File: src/rtl/fft_pkg.sv
// -----------------------------------------------------------------------------
// fft_pkg
//   Shared constants and helpers for the FFT output reorder buffer.
//   DEFAULT_DATA_WIDTH : default sample word width
//   DEFAULT_N_POINT    : default frame length (power of two, >= 4)
//   ADDR_W             : address width for a default-sized bank
//   bitrev()           : reverses the low 'width' bits of an index
// -----------------------------------------------------------------------------
package fft_pkg;

  localparam int DEFAULT_DATA_WIDTH = 16;
  localparam int DEFAULT_N_POINT    = 16;
  localparam int ADDR_W             = $clog2(DEFAULT_N_POINT);

  // Reverse all 32 bits, then shift the reversed field back down so only the
  // low 'width' bits of the original index are mirrored.
  function automatic logic [31:0] bitrev(input logic [31:0] val, input int width);
    logic [31:0] rev;
    rev = {<<{val}};
    return rev >> (32 - width);
  endfunction

endpackage

File: src/rtl/fft_reorder_bank.sv
// -----------------------------------------------------------------------------
// fft_reorder_bank
//   One ping-pong bank: 2**ADDR_W words of DATA_WIDTH bits, one synchronous
//   write port and one combinational read port.
//   clk     : clock, rising edge
//   we_i    : write enable
//   waddr_i : write address
//   wdata_i : write data
//   raddr_i : read address
//   rdata_o : read data (combinational from the register array)
// -----------------------------------------------------------------------------
module fft_reorder_bank #(
  parameter int DATA_WIDTH = 16,
  parameter int ADDR_W     = 4
) (
  input  logic                  clk,
  input  logic                  we_i,
  input  logic [ADDR_W-1:0]     waddr_i,
  input  logic [DATA_WIDTH-1:0] wdata_i,
  input  logic [ADDR_W-1:0]     raddr_i,
  output logic [DATA_WIDTH-1:0] rdata_o
);

  localparam int DEPTH = 1 << ADDR_W;

  logic [DATA_WIDTH-1:0] mem_q [DEPTH];

  // NOTE: the array has no reset; the owner's full flags decide whether an
  // entry is meaningful, so clearing storage would only cost reset fan-out.
  always_ff @(posedge clk) begin
    if (we_i) begin
      mem_q[waddr_i] <= wdata_i;
    end
  end

  assign rdata_o = mem_q[raddr_i];

endmodule

File: src/rtl/fft_output_reorder.sv
// -----------------------------------------------------------------------------
// fft_output_reorder
//   Converts bit-reversed FFT output frames into natural index order using two
//   ping-pong banks. Samples are written at bitrev(k) and read out linearly.
//   clk, rst_n          : clock (rising edge), async active-low reset
//   in_valid/in_ready   : input handshake
//   in_data, in_last    : input sample and upstream end-of-frame marker
//   out_valid/out_ready : output handshake
//   out_data, out_last  : natural-order sample, high on index N_POINT-1
//   err_last            : pulses when in_last disagrees with the write counter
// -----------------------------------------------------------------------------
module fft_output_reorder
  import fft_pkg::*;
#(
  parameter int DATA_WIDTH = DEFAULT_DATA_WIDTH,
  parameter int N_POINT    = DEFAULT_N_POINT
) (
  input  logic                  clk,
  input  logic                  rst_n,
  input  logic                  in_valid,
  output logic                  in_ready,
  input  logic [DATA_WIDTH-1:0] in_data,
  input  logic                  in_last,
  output logic                  out_valid,
  input  logic                  out_ready,
  output logic [DATA_WIDTH-1:0] out_data,
  output logic                  out_last,
  output logic                  err_last
);

  // Address width follows the instance's N_POINT, not the package default.
  localparam int           AW       = $clog2(N_POINT);
  localparam logic [AW-1:0] LAST_IDX = AW'(N_POINT - 1);

  logic [AW-1:0] wr_cnt_q, wr_cnt_d;
  logic [AW-1:0] rd_cnt_q, rd_cnt_d;
  logic          wr_bank_q, wr_bank_d;
  logic          rd_bank_q, rd_bank_d;
  logic [1:0]    full_q, full_d;

  logic                  in_acc, out_acc;
  logic                  wr_at_last, rd_at_last;
  logic [AW-1:0]         waddr;
  logic [DATA_WIDTH-1:0] rdata [2];

  // Handshake outputs come from registered flags only, so no combinational
  // path exists from in_valid/out_ready to the ready/valid outputs.
  assign in_ready   = ~full_q[wr_bank_q];
  assign out_valid  = full_q[rd_bank_q];
  assign in_acc     = in_valid & in_ready;
  assign out_acc    = out_valid & out_ready;
  assign wr_at_last = (wr_cnt_q == LAST_IDX);
  assign rd_at_last = (rd_cnt_q == LAST_IDX);

  assign waddr    = AW'(bitrev(32'(wr_cnt_q), AW));
  assign out_data = rdata[rd_bank_q];
  assign out_last = out_valid & rd_at_last;
  assign err_last = in_acc & (in_last ^ wr_at_last);

  for (genvar b = 0; b < 2; b++) begin : g_bank
    fft_reorder_bank #(
      .DATA_WIDTH(DATA_WIDTH),
      .ADDR_W    (AW)
    ) u_bank (
      .clk    (clk),
      .we_i   (in_acc && (wr_bank_q == 1'(b))),
      .waddr_i(waddr),
      .wdata_i(in_data),
      .raddr_i(rd_cnt_q),
      .rdata_o(rdata[b])
    );
  end

  // NOTE: every next-state signal is given its hold value first so no path
  // through this block leaves a variable unassigned (which would infer a latch).
  always_comb begin
    wr_cnt_d  = wr_cnt_q;
    rd_cnt_d  = rd_cnt_q;
    wr_bank_d = wr_bank_q;
    rd_bank_d = rd_bank_q;
    full_d    = full_q;

    if (in_acc) begin
      if (wr_at_last) begin
        full_d[wr_bank_q] = 1'b1;
        wr_bank_d         = ~wr_bank_q;
        wr_cnt_d          = '0;
      end else begin
        wr_cnt_d = wr_cnt_q + AW'(1);
      end
    end

    // A write can only target an empty bank and a read only a full one, so the
    // two updates above and below never touch the same flag in one cycle.
    if (out_acc) begin
      if (rd_at_last) begin
        full_d[rd_bank_q] = 1'b0;
        rd_bank_d         = ~rd_bank_q;
        rd_cnt_d          = '0;
      end else begin
        rd_cnt_d = rd_cnt_q + AW'(1);
      end
    end
  end

  // NOTE: non-blocking assignments keep every register sampling pre-edge
  // values, independent of statement order.
  always_ff @(posedge clk or negedge rst_n) begin
    if (!rst_n) begin
      wr_cnt_q  <= '0;
      rd_cnt_q  <= '0;
      wr_bank_q <= 1'b0;
      rd_bank_q <= 1'b0;
      full_q    <= '0;
    end else begin
      wr_cnt_q  <= wr_cnt_d;
      rd_cnt_q  <= rd_cnt_d;
      wr_bank_q <= wr_bank_d;
      rd_bank_q <= rd_bank_d;
      full_q    <= full_d;
    end
  end

endmodule

File: config.mk
export PLATFORM = ihp-sg13g2
export DESIGN_NAME = fft_output_reorder
export DESIGN_NICKNAME = d
export VERILOG_FILES = /design/src/rtl/fft_pkg.sv /design/src/rtl/fft_reorder_bank.sv /design/src/rtl/fft_output_reorder.sv
export SDC_FILE = /design/constraint.sdc
export NUM_CORES = 1
export LEC_CHECK = 0
export BUFFER_PORTS_ARGS = -buffer_cell sg13g2_buf_2
export CAP_MARGIN = 10
export CORE_MARGIN = 20
export CORE_UTILIZATION = 55
export CTS_CLUSTER_SIZE = 6
export DETAILED_ROUTE_END_ITERATION = 8
export PLACE_DENSITY = 0.78
export SYNTH_ARGS = -nofsm -noshare
export SYNTH_HDL_FRONTEND = slang
export SYNTH_SLANG_ARGS = --single-unit
File: constraint.sdc
create_clock -name clk -period 1.6 [get_ports clk]
set_clock_uncertainty 0.1 [all_clocks]
set_input_delay 0.4 -clock clk [delete_from_list [all_inputs] [get_ports clk]]
set_output_delay 0.4 -clock clk [all_outputs]
set_load 0.02 [all_outputs]
# ---- Word level (Yosys, flattened, before mapping)
# Memory sizes are Yosys's and may differ from the RTL's.
# Cells that the tools add are included.
dict set report totals {
  register_bits 12
  mem_count 2
  ramBits 512
  in_bits 21
  elab_cells 55
  output_inout_bits 20
}
# name words width read_ports rd_ports_with_merged_regs write_ports line
set mem_list {}
lappend mem_list {{g_bank[0].u_bank.mem_q} 16 16 1 0 1 fft_reorder_bank.sv:26} ;# logic [DATA_WIDTH-1:0] mem_q [DEPTH];
lappend mem_list {{g_bank[1].u_bank.mem_q} 16 16 1 0 1 fft_reorder_bank.sv:26}
dict set report op_classes {
  eq_ne 2
  n_reduce_logical 6
  n_bitwise 12
  n_mux 21
  addsub 2
  order_cmp 5
}
# operator n
set op_table {}
lappend op_table {{two-way mux 16 bit} 3}
lappend op_table {{two-way mux 1 bit} 10}
lappend op_table {{adder 4 x 1 -> 4 bit (second input constant)} 2}
lappend op_table {{== test 4 bit (second input constant)} 2}
lappend op_table {{two-way mux 2 bit} 4}
lappend op_table {{two-way mux 4 bit} 2}
lappend op_table {{AND 1 bit} 4}
lappend op_table {{logical AND 1 bit} 4}
lappend op_table {{less-than comparator 1 x 2 -> 1 bit (second input constant)} 2}
lappend op_table {{AND reduction 2 bit} 2}
lappend op_table {{NOT 1 bit} 3}
lappend op_table {{AND 2 bit} 1}
lappend op_table {{demux 1 bit (select 1 bit)} 2}
lappend op_table {{>= comparator 1 bit (second input constant)} 2}
lappend op_table {{>= comparator 2 bit (second input constant)} 1}
lappend op_table {{NOT 1 -> 2 bit} 1}
lappend op_table {{NOT 2 bit} 1}
lappend op_table {{bitwise OR 2 bit} 1}
lappend op_table {{bitwise XOR 1 bit} 1}

# ---- Longest topological paths before layout
dict set report depth {
  depth_word 10
  ltp_mapped 9
  mapped_depth_nobuf 5
}

# ---- By module
# Synthesis repeated with hierarchy kept, for this count alone.
dict set report unflattened {
  cells_unflattened 1556
  hier_area_um2 44902.2
}
# module cells_per_inst instances seq_area_each_um2 area_each_um2
set modules_own_cells {}
lappend modules_own_cells {fft_reorder_bank 740 2 12541.1 21757.1}
lappend modules_own_cells {fft_output_reorder 76 1 587.9 1388.0}

# ---- Least setup slack after synthesis
# Ideal clock, no wire load.
dict set report synth_timing {
  path_type {register to output}
  startpoint {reg rd_cnt_q[0]}
  endpoint {out out_data[2]}
  stages_incl_launch_ff 7
  arrival_time_ps 1148
  required_time_ps 1100
  setup_slack_ps -48
  n_path_buf 3
  path_cell_list {dfrbpq_1 -> buf_2 -> buf_8 -> buf_2 -> mux4_1 -> mux4_1 -> mux2_1}
}
dict set report synth_between {
  elab_chain_len 4
  word_cells_on_any_way 5
  cone_classes {3 x mux; 2 x memory}
}
# item line
set synth_lines {}
lappend synth_lines {{start: declaration} fft_output_reorder.sv:36} ;# logic [AW-1:0] rd_cnt_q, rd_cnt_d;
lappend synth_lines {{start signal: assignment} fft_output_reorder.sv:117} ;# rd_cnt_q <= rd_cnt_d;
lappend synth_lines {{memory read (16 x 16 bit)} -}
lappend synth_lines {{two-way mux 16 bit (implied by the code) * (3 in a row)} fft_output_reorder.sv:56} ;# assign out_data = rdata[rd_bank_q];
lappend synth_lines {{end: declaration} fft_output_reorder.sv:26} ;# output logic [DATA_WIDTH-1:0] out_data,
# Mark *: on every way between the ends. The rest lies on a longest branch, timed or not. The select of a mux whose other input is x is not followed.

# ---- Worst setup path in the final report
dict set report layout_timing {
  startpoint {reg rd_cnt_q[1]}
  endpoint {out out_data[3]}
}
# Same word-level chain as after synthesis.

==> run_results.csv <==
group,metric,value,unit
clock_tree,cts_tree,"done",
flow_run,cap_violations,0,
setup_path,cp-start-kind,"flop",
setup_path,cp-end-kind,"primary output",
logic_synthesis,syn-instance-count,1644,
placed_design,place_inst,2340,
layout,layout.cells.non_filler,2498,
routing,route.detailed.drc,0,
hold_path,holdPathEnd,"g_bank[1].u_bank.mem_q[11][6]",
setup_path,cp.arrival,1.62,ns
grt,grt_util_metal3,17.3,%
timing,grt_setup_unrepaired,"yes",
routing,drt_iter0_drc,737,
setup_path,r2r_start,"wr_bank_q",
routing,drtAntennaViolNets,0,
clock_tree,clock_latency,0.33,ns
routing,routed_via_density,6.15,
hold_path,min_from,"g_bank[1].u_bank.mem_q[11][6]",
layout,ff_latch_area,25700,µm²
grt,grt_use_metal2,26.7,%
status,status,"complete, but fails checks",
placed_design,port_buffers,40,
logic_synthesis,synth_compound_area_share,2.07,%
layout,fin_area,57900,µm²
logic_synthesis,synth_cell_types,35,
timing,min_period,2.12,ns
timing,tns,-7.64,ns
grt,gr-total-overflow,0,
logic_synthesis,syn_area,45500,µm²
grt,grt_max_degree,17,
grt,antenna_found_initial,0,
logic_synthesis,yosysSeqAreaShare,56.4,%
grt,grt_pass1_wl,132,mm
logic_synthesis,synth_mux_area_share,31.9,%
placed_design,dp_hpwl,65.0,mm
placed_design,pre_cts_ws,-0.305,ns
floorplanning,io_pins,41,
pwr,switching_share,14.5,%
pwr,power.internal,28.2,mW
logic_synthesis,synthSimpleGateAreaFrac,3.06,%
logic_synthesis,syn_avg_cell_area,27.7,µm²
setup_path,required,1.10,ns
floorplanning,initial_utilization,55.8,%
placed_design,gp_congestion,0.469,
floorplanning,fp.dieH,328,µm
timing,timing.final.ws_setup,-0.520,ns
pwr,power.density,570,nW/µm²
logic_synthesis,synth_ff_type,"dfrbpq_1",
clock_tree,clock_sinks,524,
hold_path,hold_class,"flop to flop",
clock_tree,cts_hold_buffers,0,
grt,track_usage,10.8,%
clock_tree,path_clk_slew,0.02,ns
floorplanning,taps,0,
timing,drv_slew,0,
timing,period_share,133,%
timing,fmaxAchievable,472,MHz
logic_synthesis,yosys_warnings,1,
pwr,seqPwrFrac,54.3,%
timing,whs,0.214,ns
setup_path,cp_max_fo,8,
clock_tree,htreeDepth,4,
routing,routed_wirelength,89.7,mm
setup_path,r2r_cells,14,
timing,finalSetupViolCount,18,
pwr,combinationalPowerShare,1.3,%
pwr,peakVddDrop,8.49,mV
layout,final_common_cell,"mux2_1",
timing,drv_fanout,1,
placed_design,postPlaceCellArea,51400,µm²
layout,drive_gt1_share,17.5,%
grt,grt_pass1_vias,16600,
layout,nets,2512,
setup_path,rr_endpoint,"wr_cnt_q[2]",
timing,max_slew.worst_pin.slew,0.264,ns
pwr,power.clock.fraction,44.4,%
grt,grt_most_used_layer,"Metal2",
clock_tree,cts_root_buf,"buf_16",
logic_synthesis,synth-seq-cells,524,
routing,firstDrtPassIters,5,
timing,hold_violations,0,
clock_tree,cts_max_path_buffers,3,
layout,num_antenna_cells,0,
setup_path,crit_type,"flop to primary output",
clock_tree,numCtsBuffers,105,
floorplanning,num_rows,75,
logic_synthesis,synth_comb_area_leader,"multiplexers",
timing,relSlewSlack,89.5,%
hold_path,holdPathStages,1,
floorplanning,die-area,107000,µm²
logic_synthesis,synth_xor_area_share,0.287,%
routing,wl_per_cell,35.9,µm
status,violations,"max-fanout violations, negative setup slack",
floorplanning,dieWidth,328,µm
setup_path,r2r_setup_slack,0.04,ns
grt,metal4_usage,0.0596,%
pwr,switching_power,4.80,mW
pwr,leakagePower,2030,nW
routing,vias,15400,
layout,n_fill_cell,3044,
layout,most-common-layout-cells,"553 x mux2_1, 517 x dfrbpq_1, 512 x tiehi",
floorplanning,core_area,81500,µm²
layout,area_growth,27.3,%
layout,multi_input_area,17100,µm²
-- flip-flops by register name (all words and copies together), names as in the netlist --
signal               count
full_q                   2
g_bank.u_bank.mem_q    512
rd_bank_q                1
rd_cnt_q                 4
wr_bank_q                1
wr_cnt_q                 4
-- cells in the mapped netlist, types with 10 or more instances --
cell type | number | area, µm²
buf_4 | 30 | 435
and2_1 | 10 | 90.7
dfrbpq_1 | 524 | 25700
nor2_1 | 32 | 232
nand2b_1 | 30 | 272
o21ai_1 | 44 | 399
a22oi_1 | 20 | 217
nor3_1 | 12 | 109
nor2_2 | 19 | 207
buf_1 | 74 | 537
buf_2 | 29 | 263
nor2b_1 | 10 | 90.7
a221oi_1 | 13 | 189
mux2_1 | 556 | 10100
buf_8 | 56 | 1320
mux4_1 | 116 | 4420
-- logic make-up (layout without fill, tap and decap cells) --
group / count (synthesis) / in the layout
other: 1 / 512
AOI/OAI and AO/OA: 90 / 90
DFF: 524 / 524
muxes: 672 / 672
xor gates and xnor gates: 9 / 9
buffers and inverters: 203 / 546
and+or+nand+nor: 145 / 145
-- stage by stage --
stage | utilization (%) | power (mW)
floorplan | - | 18.3
global placement | 63.1 | 18.4
detailed placement | 63.1 | 18.4
CTS | 70.1 | 33.0
global route | 71.1 | 33.6
finish | 71.1 | 33.0
-- power groups by stage --
stage | sequential [mW] | combinational [mW] | clock, mW
detailed placement | 18.0 | 0.402 | 0
finish | 17.9 | 0.443 | 14.7
global route | 17.9 | 0.499 | 15.2
CTS | 17.9 | 0.408 | 14.7
floorplan | 18.0 | 0.309 | 0
global placement | 18.0 | 0.391 | 0
-- critical path, cell delays in order, from the launching register on --
cell      delay, ns
dfrbpq_2       0.22
buf_16         0.11
buf_16         0.08
buf_16         0.07
buf_16         0.07
mux4_1         0.20
mux2_1         0.12
nor2_2         0.04
o21ai_1        0.21
buf_2          0.17
-- cell type report --
type,instances,share of cell area [%]
Tie cell,512,6.41
Multi-Input combinational cell,916,29.5
Timing Repair Buffer,423,10.7
Sequential cell,524,44.3
Inverter,9,0.179
Clock buffer,113,8.85
Clock inverter,1,0.0188
-- per-layer routing --
metal | wire (µm) | vias up
Metal1 | - | 7729
Metal2 | 48200 | 7309
Metal3 | 39200 | 332
Metal4 | 2350 | 2
Metal5 | 5 | -
-- worst max path at each step --
| stage | startpoint | endpoint | slack, ns | cells past startpoint |
|---|---|---|---|---|
| 4_1_cts | rd_cnt_q[1] | out_data[1] | -0.56 | 7 |
| 3_3_place_gp | rd_cnt_q[1] | out_data[12] | -0.28 | 7 |
| 2_1_floorplan | rd_cnt_q[1] | out_data[11] | 0.03 | 6 |
| 6_report | rd_cnt_q[1] | out_data[3] | -0.52 | 9 |
| 3_5_place_dp | rd_cnt_q[1] | out_data[6] | -0.31 | 7 |
| 5_1_grt | rd_cnt_q[1] | out_data[4] | -0.64 | 8 |
-- timing repair --
action	4_1_cts	5_1_grt
pin swaps	27	23
setup buffers	12	34
resized for setup	70	60
setup endpoints to repair	22	19
(Power assumes the default switching activity.)
